**src/rtl/lru_victim_ctrl.sv**
```systemverilog
`default_nettype none
// ---------------------------------------------------------------------------
// lru_victim_ctrl : per-set age counters with a sequential min-age victim
//                   scan offered over a valid/ready handshake.   Rev 1.0
// ---------------------------------------------------------------------------
module lru_victim_ctrl #(
  parameter int WAYS  = 4,
  parameter int N     = 3,
  parameter int IDX_W = $clog2(WAYS)
) (
  input  logic             clk,
  input  logic             rst,
  input  logic             touch_en,
  input  logic [IDX_W-1:0] touch_way,
  input  logic             victim_req,
  output logic             victim_valid,
  input  logic             victim_ready,
  output logic [IDX_W-1:0] victim_way,
  output logic             busy,
  output logic [WAYS-1:0]  lru_vec
);

  typedef enum logic [1:0] {
    S_IDLE  = 2'd0,
    S_SCAN  = 2'd1,
    S_OFFER = 2'd2
  } state_t;

  localparam logic [N-1:0]     MAX_AGE  = '1;
  localparam logic [IDX_W-1:0] LAST_IDX = IDX_W'(WAYS - 1);

  state_t           state;
  logic [N-1:0]     age [WAYS];
  logic [IDX_W-1:0] scan_idx;
  logic [IDX_W-1:0] best_idx;
  logic [N-1:0]     best_age;

  logic             way_ok;
  logic             accept;
  logic             upd_en;
  logic [IDX_W-1:0] upd_way;
  logic             cand_better;
  logic [IDX_W-1:0] cand_idx;
  logic [N-1:0]     cand_age;

  // Out-of-range touch indices only exist when WAYS is not a power of two.
  generate
    if (WAYS == (1 << IDX_W)) begin : g_pow2
      assign way_ok = 1'b1;
    end else begin : g_npow2
      assign way_ok = (touch_way <= LAST_IDX);
    end
  endgenerate

  // The accept touch takes priority; a simultaneous external touch is dropped.
  assign accept  = (state == S_OFFER) && victim_ready;
  assign upd_en  = accept || (touch_en && way_ok);
  assign upd_way = accept ? victim_way : touch_way;

  // Strict compare keeps the earliest index on ties.
  assign cand_better = (age[scan_idx] < best_age);
  assign cand_idx    = cand_better ? scan_idx : best_idx;
  assign cand_age    = cand_better ? age[scan_idx] : best_age;

  generate
    for (genvar i = 0; i < WAYS; i++) begin : g_lru
      assign lru_vec[i] = (age[i] == '0);
    end
  endgenerate

  always_ff @(posedge clk) begin
    if (rst) begin
      state        <= S_IDLE;
      victim_valid <= 1'b0;
      victim_way   <= '0;
      busy         <= 1'b0;
      scan_idx     <= '0;
      best_idx     <= '0;
      best_age     <= '1;
      for (int j = 0; j < WAYS; j++) begin
        age[j] <= '0;
      end
    end else begin
      if (upd_en) begin
        for (int j = 0; j < WAYS; j++) begin
          if (IDX_W'(j) == upd_way) begin
            age[j] <= MAX_AGE;
          end else if (age[j] != '0) begin
            age[j] <= age[j] - 1'b1;
          end
        end
      end

      case (state)
        S_IDLE: begin
          if (victim_req) begin
            state    <= S_SCAN;
            busy     <= 1'b1;
            scan_idx <= '0;
            best_age <= '1;
            best_idx <= '0;
          end
        end
        S_SCAN: begin
          best_age <= cand_age;
          best_idx <= cand_idx;
          scan_idx <= scan_idx + 1'b1;
          if (scan_idx == LAST_IDX) begin
            state        <= S_OFFER;
            victim_valid <= 1'b1;
            victim_way   <= cand_idx;
          end
        end
        S_OFFER: begin
          if (victim_ready) begin
            state        <= S_IDLE;
            victim_valid <= 1'b0;
            busy         <= 1'b0;
          end
        end
        default: begin
          state        <= S_IDLE;
          victim_valid <= 1'b0;
          busy         <= 1'b0;
        end
      endcase
    end
  end

endmodule
`default_nettype wire

```
**config.mk**
```make
export PLATFORM = asap7
export DESIGN_NAME = lru_victim_ctrl
export DESIGN_NICKNAME = d
export VERILOG_FILES = /design/src/rtl/lru_victim_ctrl.sv
export SDC_FILE = /design/constraint.sdc
export NUM_CORES = 1
export LEC_CHECK = 0
export BUFFER_PORTS_ARGS = -buffer_cell BUFx2_ASAP7_75t_R
export CAP_MARGIN = 40
export CORE_UTILIZATION = 54
export CORNER = BC
export CTS_CLUSTER_SIZE = 24
export DETAILED_ROUTE_END_ITERATION = 8
export GPL_TIMING_DRIVEN = 0
export PLACE_DENSITY_LB_ADDON = 0.08
export REMOVE_ABC_BUFFERS = 1
export SETUP_SLACK_MARGIN = 10.0
export SLEW_MARGIN = 20
export SYNTH_ARGS = -nofsm -noshare
export SYNTH_HDL_FRONTEND = slang
export SYNTH_SLANG_ARGS = --single-unit
```
**constraint.sdc**
```tcl
# times in ps, capacitances in fF
create_clock -name clk -period 206 [get_ports clk]
set_input_delay 0 -clock clk [delete_from_list [all_inputs] [get_ports clk]]
set_output_delay 0 -clock clk [all_outputs]
set_load 5 [all_outputs]
```
==> run summary, run 1 <==
====================================================================================================
Largest net degree at the start of global routing .....................................           22
Measured slew at the worst slew-check pin .............................................      81.1 ps
Total GRT Usage .......................................................................        7.01%
Post-synthesis cell type with the largest combined area ............................... DFFHQNx1_ASAP7_75t_R
Wire length of the first global-routing pass ..........................................       700 um
Class of the worst hold path ..........................................................    in -> reg
Switching pwr .........................................................................       157 uW
Register cell area after layout .......................................................     7.93 um2
H-Tree Level Count ....................................................................            1
Vias after detailed routing ...........................................................         1783
Clock-pin slew reported for the worst setup and hold paths after clock tree synthesis .        35 ps
Detailed-route wire length ............................................................       420 um
Crit-path max cell delay ..............................................................        59 ps
Number of DRC violations after detailed-routing iteration 0 ...........................           22
Ratio of routed vias to standard cells ................................................         6.51
Power density cells ................................................................... 17700 nW/um2
Number of synthesized register bits ...................................................           27
Share of synthesized area occupied by flip-flops and latches ..........................        32.4%
Synth top area share ..................................................................        32.4%
Arrival time reported for the critical path endpoint ..................................       227 ps
Kind of launch point of the worst setup path ..........................................     register
Required time of the worst setup path .................................................       239 ps
Gate power share ......................................................................        28.8%
Site row count ........................................................................           24
Number of buffers inserted by port buffering ..........................................           14
Clock share of power ..................................................................        23.6%
Clock tree from TritonCTS .............................................................         done
Cell area after placement .............................................................     25.6 um2
WL/cell ...............................................................................      1.53 um
Final Slew Violations .................................................................            0
Post-route standard cell area excluding fillers .......................................     27.8 um2
Clock latency reported for the late side of the worst-skew pair .......................        39 ps
Number of antenna-violating nets in the routed design .................................            0
Crit-path cells ....................................................................... AND2x2 -> AO21x2 -> AOI22x1 -> AO221x2 -> AND4x1 -> AO221x2
Root buffer cell ...................................................................... BUFx2_ASAP7_75t_R
Post-synthesis instance area ..........................................................     24.3 um2
Post-placement worst setup slack ......................................................     -28.9 ps
Fillers ...............................................................................          247
Chip Width ............................................................................      8.71 um
Result of the run ..................................................................... finished clean
Syn Inst Count ........................................................................          198
Final Critical Period .................................................................       194 ps
Die height ............................................................................      8.71 um
Largest voltage drop on the vdd net ...................................................      3260 uV
Die area ..............................................................................     75.8 um2
CTS buffer count ......................................................................            3
Most repeated library cell on the critical path ....................................... AO221x2_ASAP7_75t_R
Leakage Power .........................................................................    0.0173 uW
Final cycle utilization of the critical path ..........................................        94.1%
Slowest cell on crit path ............................................................. DFFHQNx2_ASAP7_75t_R
Fmax ..................................................................................     5160 MHz
Classification of the worst setup path ................................................   reg -> reg
Final hold vios .......................................................................            0
Total overflow reported by the global router ..........................................            0
Count of unique library cells instantiated by Yosys ...................................           32
Sw Share ..............................................................................        31.9%
Floorplan Core Area ...................................................................     43.0 um2
Syn_area_per_cell .....................................................................    0.123 um2
Clock Skews ...........................................................................      3.56 ps
Number of search-and-repair iterations in the first detailed-routing pass .............            3
Crit path max-delay family ............................................................ compound AO/OA/AOI/OAI gates
Number of buffer and inverter instances along the worst setup path ....................            0
Antenna Cells .........................................................................            0
Cell count of the worst reg-to-reg path ...............................................            6
Internal power consumption ............................................................       335 uW
Sequential power share ................................................................        47.6%
Headroom to the max-slew limit ........................................................        74.7%
Least setup slack across all paths after layout .......................................      12.2 ps
Max Fanout on Critical Path ...........................................................            8
Synth-to-Final Area Change ............................................................        14.3%
Total setup violations reported at the end of the flow ................................            0
Num Clock Sinks .......................................................................           27
Total placed cells including tap cells ................................................          251
Residual DRC count ....................................................................            0
Net count of the finished layout ......................................................          234
Max Root-Sink Buffers .................................................................            2
Number of cells traversed by the worst hold path ......................................            4
RSZ-0062 raised after global routing ..................................................          yes
Number of cells on the critical path ..................................................            6
Global placement routability congestion ...............................................        0.491
Ranking of synthesized cells by area .................................................. DFFHQNx1_ASAP7_75t_R 32%, AO21x1_ASAP7_75t_R 8.6%, NAND2x1_ASAP7_75t_R 5.4%
Ratio of cells with drive above 1 in the final layout .................................        36.3%
Number of global-route vias before repair .............................................         1678
Starting density of the core ..........................................................        56.5%
I/O pins ..............................................................................           15
Post-route insts no fill ..............................................................          274
Post-layout power .....................................................................       492 uW
Kind of capture point of the worst setup path .........................................     register
Final hold slack ......................................................................     0.943 ps
Yosys warning total ...................................................................            1
Detailed placer's ending HPWL .........................................................       318 um
Area used by multi-input combinational logic ..........................................     14.1 um2
Max-Cap Viols .........................................................................            0
====================================================================================================
through the flow:
stage	setup TNS (ps)	utilization, %
floorplan	-28.4	-
global placement	-155	59.5
detailed placement	-188	59.5
CTS	0	64.3
global route	0	64.5
finish	0	64.5
tightest hold or removal path, delay by kind of cell:
family                 cells  cell delay, ps
buffers and inverters      2              23
AOI/OAI and AO/OA          2              30
placed cells by master, fill, tap and decap left out, drive strengths merged:
cell and instances:
OR3 11, AO221 5, INV 27, AOI21 6
NAND3 2, BUF 37, AO32 2, AOI22 2
OAI21 9, AND2 11, AO31 2, AOI211 4
OR2 6, AO21 25, OA211 3, DFFHQN 27
NAND2 16, OAI22 1, NOR2 7, AND4 8
AND3 10, OA21 5
cell usage after synthesis:
cell,instances
AOI22x1_ASAP7_75t_R,2
OA211x2_ASAP7_75t_R,3
AO221x2_ASAP7_75t_R,2
AO31x2_ASAP7_75t_R,2
AND4x1_ASAP7_75t_R,8
BUFx2_ASAP7_75t_R,1
DFFHQNx1_ASAP7_75t_R,27
OR3x2_ASAP7_75t_R,2
BUFx6f_ASAP7_75t_R,5
NAND2x1_ASAP7_75t_R,15
AND3x1_ASAP7_75t_R,10
AO221x1_ASAP7_75t_R,3
NAND3x1_ASAP7_75t_R,2
AO21x1_ASAP7_75t_R,24
NOR2x1_ASAP7_75t_R,7
AO21x2_ASAP7_75t_R,1
OAI22x1_ASAP7_75t_R,1
OR2x4_ASAP7_75t_R,1
BUFx3_ASAP7_75t_R,1
AOI211x1_ASAP7_75t_R,4
AND2x2_ASAP7_75t_R,11
AO32x1_ASAP7_75t_R,2
OR3x1_ASAP7_75t_R,9
AOI21x1_ASAP7_75t_R,6
OR2x2_ASAP7_75t_R,5
INVx1_ASAP7_75t_R,24
INVx5_ASAP7_75t_R,2
BUFx4f_ASAP7_75t_R,2
NAND2x2_ASAP7_75t_R,1
INVx2_ASAP7_75t_R,1
OA21x2_ASAP7_75t_R,5
OAI21x1_ASAP7_75t_R,9
path summary, 6_finish.rpt:
kind	slack [ps]	from	to
worst max-delay path	12	register	best_idx[0]
worst min-delay path	0.9	victim_req	best_idx[1]
worst max register to register	12	register	best_idx[0]
worst min register to register	43	victim_way[0]	victim_way[0]
power by group through the flow:
stage / clock network [uW] / registers, uW / logic (uW)
6_report: 116 / 235 / 142
5_1_grt: 121 / 236 / 147
3_3_place_gp: 0 / 243 / 127
2_1_floorplan: 0 / 241 / 107
4_1_cts: 117 / 234 / 140
3_5_place_dp: 0 / 244 / 129
final cells by class:
class	count	area share, %
flip-flops and latches	27	28.6
well taps	48	5.04
clock buffers	4	1.63
inverters	27	4.72
repair buffers	33	9.40
multi-input cells	135	50.7
flip-flops by register name, summed over array words and instances, names as in the netlist, named ones only:
name and flops:
age 12, best_age 3, best_idx 2, busy 1, scan_idx 2, state 2, victim_valid 1, victim_way 2
metal layers:
metal | wire [um] | vias to the layer above | track usage, %
M6 | 0 | 0 | 0
M3 | 204 | 70 | 13.8
M4 | 26 | 11 | 1.84
M1 | - | 742 | -
M7 | 0 | - | 0
M5 | 8 | 0 | 1.98
M2 | 180 | 960 | 16.3
repair_timing:
item	CTS	global route
endpoints found under the hold margin	20	0
pin swaps	1	4
hold buffers	9	0
gates resized for setup	7	2
endpoints found under the setup margin	18	3
setup buffers	9	1
kinds of logic (layout without fill, tap and decap cells):
group,count (synthesis),in the layout,share of synthesized area [%]
flip-flops,27,27,32.4
AO/OA/AOI/OAI,64,64,30.5
AND/OR/NAND/NOR,71,71,27.1
buffers and inverters,36,64,10.0
No activity file was read; power rests on OpenSTA's default activity.
==> run 2, diff against run 1 <==
Settings changed: CTS_BUF_LIST set to BUFx8_ASAP7_75t_R.
==> run 2 against run 1 <==
Effect of this change: critical path depth stayed put; critical path type unchanged; flip-flop and latch count stayed put; via count up 0.11%; worst hold slack better by 4.9 ps; utilization fell by 0.51 points; final area shrank 0.79%.
==> run summary, run 2 (same netlist as run 1, synthesis figures left out) <==
====================================================================================================
Max Root-Sink Buffers .................................................................            2   unchanged
Arrival time reported for the critical path endpoint ..................................       221 ps   -6 ps
Final Critical Period .................................................................       191 ps   -2.34 ps
Vias after detailed routing ...........................................................         1785   +0.11%
Starting density of the core ..........................................................        56.5%   unchanged
Largest voltage drop on the vdd net ...................................................      4420 uV   +36%
Leakage Power .........................................................................    0.0171 uW   -0.98%
Most frequent standard cell in the layout excluding fill and tap cells ................ INVx1_ASAP7_75t_R
Ratio of routed vias to standard cells ................................................         6.64   +2.0%
Synth-to-Final Area Change ............................................................        13.4%
Number of buffer and inverter instances along the worst setup path ....................            0   unchanged
Headroom to the max-slew limit ........................................................        74.9%   +0.26 points
Number of buffers inserted by port buffering ..........................................           14   unchanged
Fmax ..................................................................................     5220 MHz   +1.2%
Crit-path max cell delay ..............................................................        55 ps   -4 ps
Detailed-route wire length ............................................................       424 um   +0.95%
Kind of launch point of the worst setup path ..........................................     register
Max-Cap Viols .........................................................................            0   unchanged
Site row count ........................................................................           24   unchanged
Leading registers by flop count ....................................................... age x12, best_age x3
Residual DRC count ....................................................................            0   unchanged
Number of DRC violations after detailed-routing iteration 0 ...........................           17   -23%
Crit-path cells ....................................................................... AND2x2 -> AO21x1 -> AOI22x1 -> AO221x2 -> AND4x1 -> AO221x2
Largest net degree at the start of global routing .....................................           22   unchanged
WL/cell ...............................................................................      1.58 um   +2.8%
Result of the run ..................................................................... finished clean
Class of the worst hold path ..........................................................    in -> reg
Slowest cell on crit path ............................................................. DFFHQNx2_ASAP7_75t_R
Detailed placer's ending HPWL .........................................................       318 um   unchanged
M4 routing resource usage after global routing ........................................        1.73%   -0.11 points
M2 Track Usage GR .....................................................................        16.4%   +0.19 points
Die height ............................................................................      8.71 um   unchanged
Number of global-route vias before repair .............................................         1660   -1.1%
Floorplan Core Area ...................................................................     43.0 um2   unchanged
Final cycle utilization of the critical path ..........................................        92.9%   -1.1 points
Busiest layer in global routing .......................................................           M2
Most used cells in the layout excluding fill and tap cells ............................ 24 x INVx1_ASAP7_75t_R, 23 x DFFHQNx1_ASAP7_75t_R, 21 x AO21x1_ASAP7_75t_R
Number of search-and-repair iterations in the first detailed-routing pass .............            2   -1
Final hold vios .......................................................................            0   unchanged
Post-placement worst setup slack ......................................................     -28.9 ps   unchanged
Clock latency reported for the late side of the worst-skew pair .......................        36 ps   -3 ps
Crit path max-delay family ............................................................ compound AO/OA/AOI/OAI gates
Die area ..............................................................................     75.8 um2   unchanged
Ratio of cells with drive above 1 in the final layout .................................        34.4%   -1.9 points
Antenna Cells .........................................................................            0   unchanged
Final hold slack ......................................................................      5.80 ps   +4.85 ps
Clock tree from TritonCTS .............................................................         done
Wire length of the first global-routing pass ..........................................       697 um   -0.43%
Max Fanout on Critical Path ...........................................................            8   unchanged
Num Clock Sinks .......................................................................           27   unchanged
Number of antenna-violating nets in the routed design .................................            0   unchanged
Fillers ...............................................................................          247   unchanged
Total overflow reported by the global router ..........................................            0   unchanged
Required time of the worst setup path .................................................       235 ps   -4 ps
Root buffer cell ...................................................................... BUFx8_ASAP7_75t_R
Clock-pin slew reported for the worst setup and hold paths after clock tree synthesis .        15 ps   -20 ps
Total GRT Usage .......................................................................        6.95%   -0.067 points
Number of flip-flops in the largest register ..........................................           12   unchanged
I/O pins ..............................................................................           15   unchanged
H-Tree Level Count ....................................................................            1   unchanged
Net count of the finished layout ......................................................          229   -2.1%
Measured slew at the worst slew-check pin .............................................      80.2 ps   -0.817 ps
Chip Width ............................................................................      8.71 um   unchanged
CTS buffer count ......................................................................            3   unchanged
Least setup slack across all paths after layout .......................................      14.6 ps   +2.34 ps
Final core area utilization ...........................................................        64.0%   -0.51 points
Total setup violations reported at the end of the flow ................................            0   unchanged
Clock Skews ...........................................................................      2.08 ps   -1.48 ps
M3 capacity usage during global routing ...............................................        13.6%   -0.25 points
Classification of the worst setup path ................................................   reg -> reg
Global placement routability congestion ...............................................        0.491   unchanged
Power density cells ................................................................... 18400 nW/um2   +3.9%
Most repeated library cell on the critical path ....................................... AO221x2_ASAP7_75t_R
Final Slew Violations .................................................................            0   unchanged
Largest register by flop count ........................................................          age
Kind of capture point of the worst setup path .........................................     register
RSZ-0062 raised after global routing ..................................................           no
====================================================================================================
-- run 2: cell count changes in the layout (fill, tap and decap cells not counted), sizes merged --
cell	delta
BUF	-6
INV	+1
-- run 2: final timing paths --
path	startpoint	endpoint	slack (ps)	depth (start not counted)
worst min-delay path	touch_way[1]	age[0][2]	6	4
worst max register to register	register	best_idx[1]	15	6
worst min register to register	victim_way[0]	victim_way[0]	42	1
worst max-delay path	register	best_idx[1]	15	6
-- run 2: report_power, final --
group	internal [uW]	total [uW]	switching (uW)
Combinational	64.4	139	74.8
Clock	68.1	133	65.1
Sequential	216	236	19.2
-- run 2: cell type report --
| cell class | instances | area, um2 | share of cell area [%] |
|---|---|---|---|
| multi-input cells | 135 | 14.1 | 51.0 |
| clock inverters | 1 | 0.0583 | 0.212 |
| repair buffers | 28 | 2.27 | 8.25 |
| flip-flops and latches | 27 | 7.93 | 28.8 |
| well taps | 48 | 1.40 | 5.08 |
| inverters | 27 | 1.31 | 4.76 |
| clock buffers | 3 | 0.525 | 1.90 |
-- run 2: timing repair --
item | in CTS | in global routing
hold buffers | 6 | 0
setup buffers | 6 | 2
resized for setup | 6 | 2
pin swaps | 1 | 1
setup endpoints to repair | 17 | 4
hold endpoints to repair | 14 | 0
-- run 2: routing by layer --
metal  wire [um]  up-vias
M1             -      732
M6             0        0
M3           205       77
M5             7        0
M7             0        -
M2           181      966
M4            30       10
-- run 2: worst register-to-register path: cells and delay by family (launching register included) --
| family | cells | stage delay, ps |
|---|---|---|
| AOI/OAI and AO/OA | 4 | 86 |
| DFF | 1 | 55 |
| and+or+nand+nor | 2 | 45 |
-- run 2: metrics by stage --
step | total power, uW | cells | setup TNS (ps) | instance area (um2)
4_1_cts | 508 | 267 | 0 | 27.4
5_1_grt | 519 | 269 | 0 | 27.6
6_report | 508 | 269 | 0 | 27.6
3_5_place_dp | 373 | 251 | -188 | 25.6
3_3_place_gp | 371 | 251 | -155 | 25.6
2_1_floorplan | 348 | 189 | -28.4 | 23.2
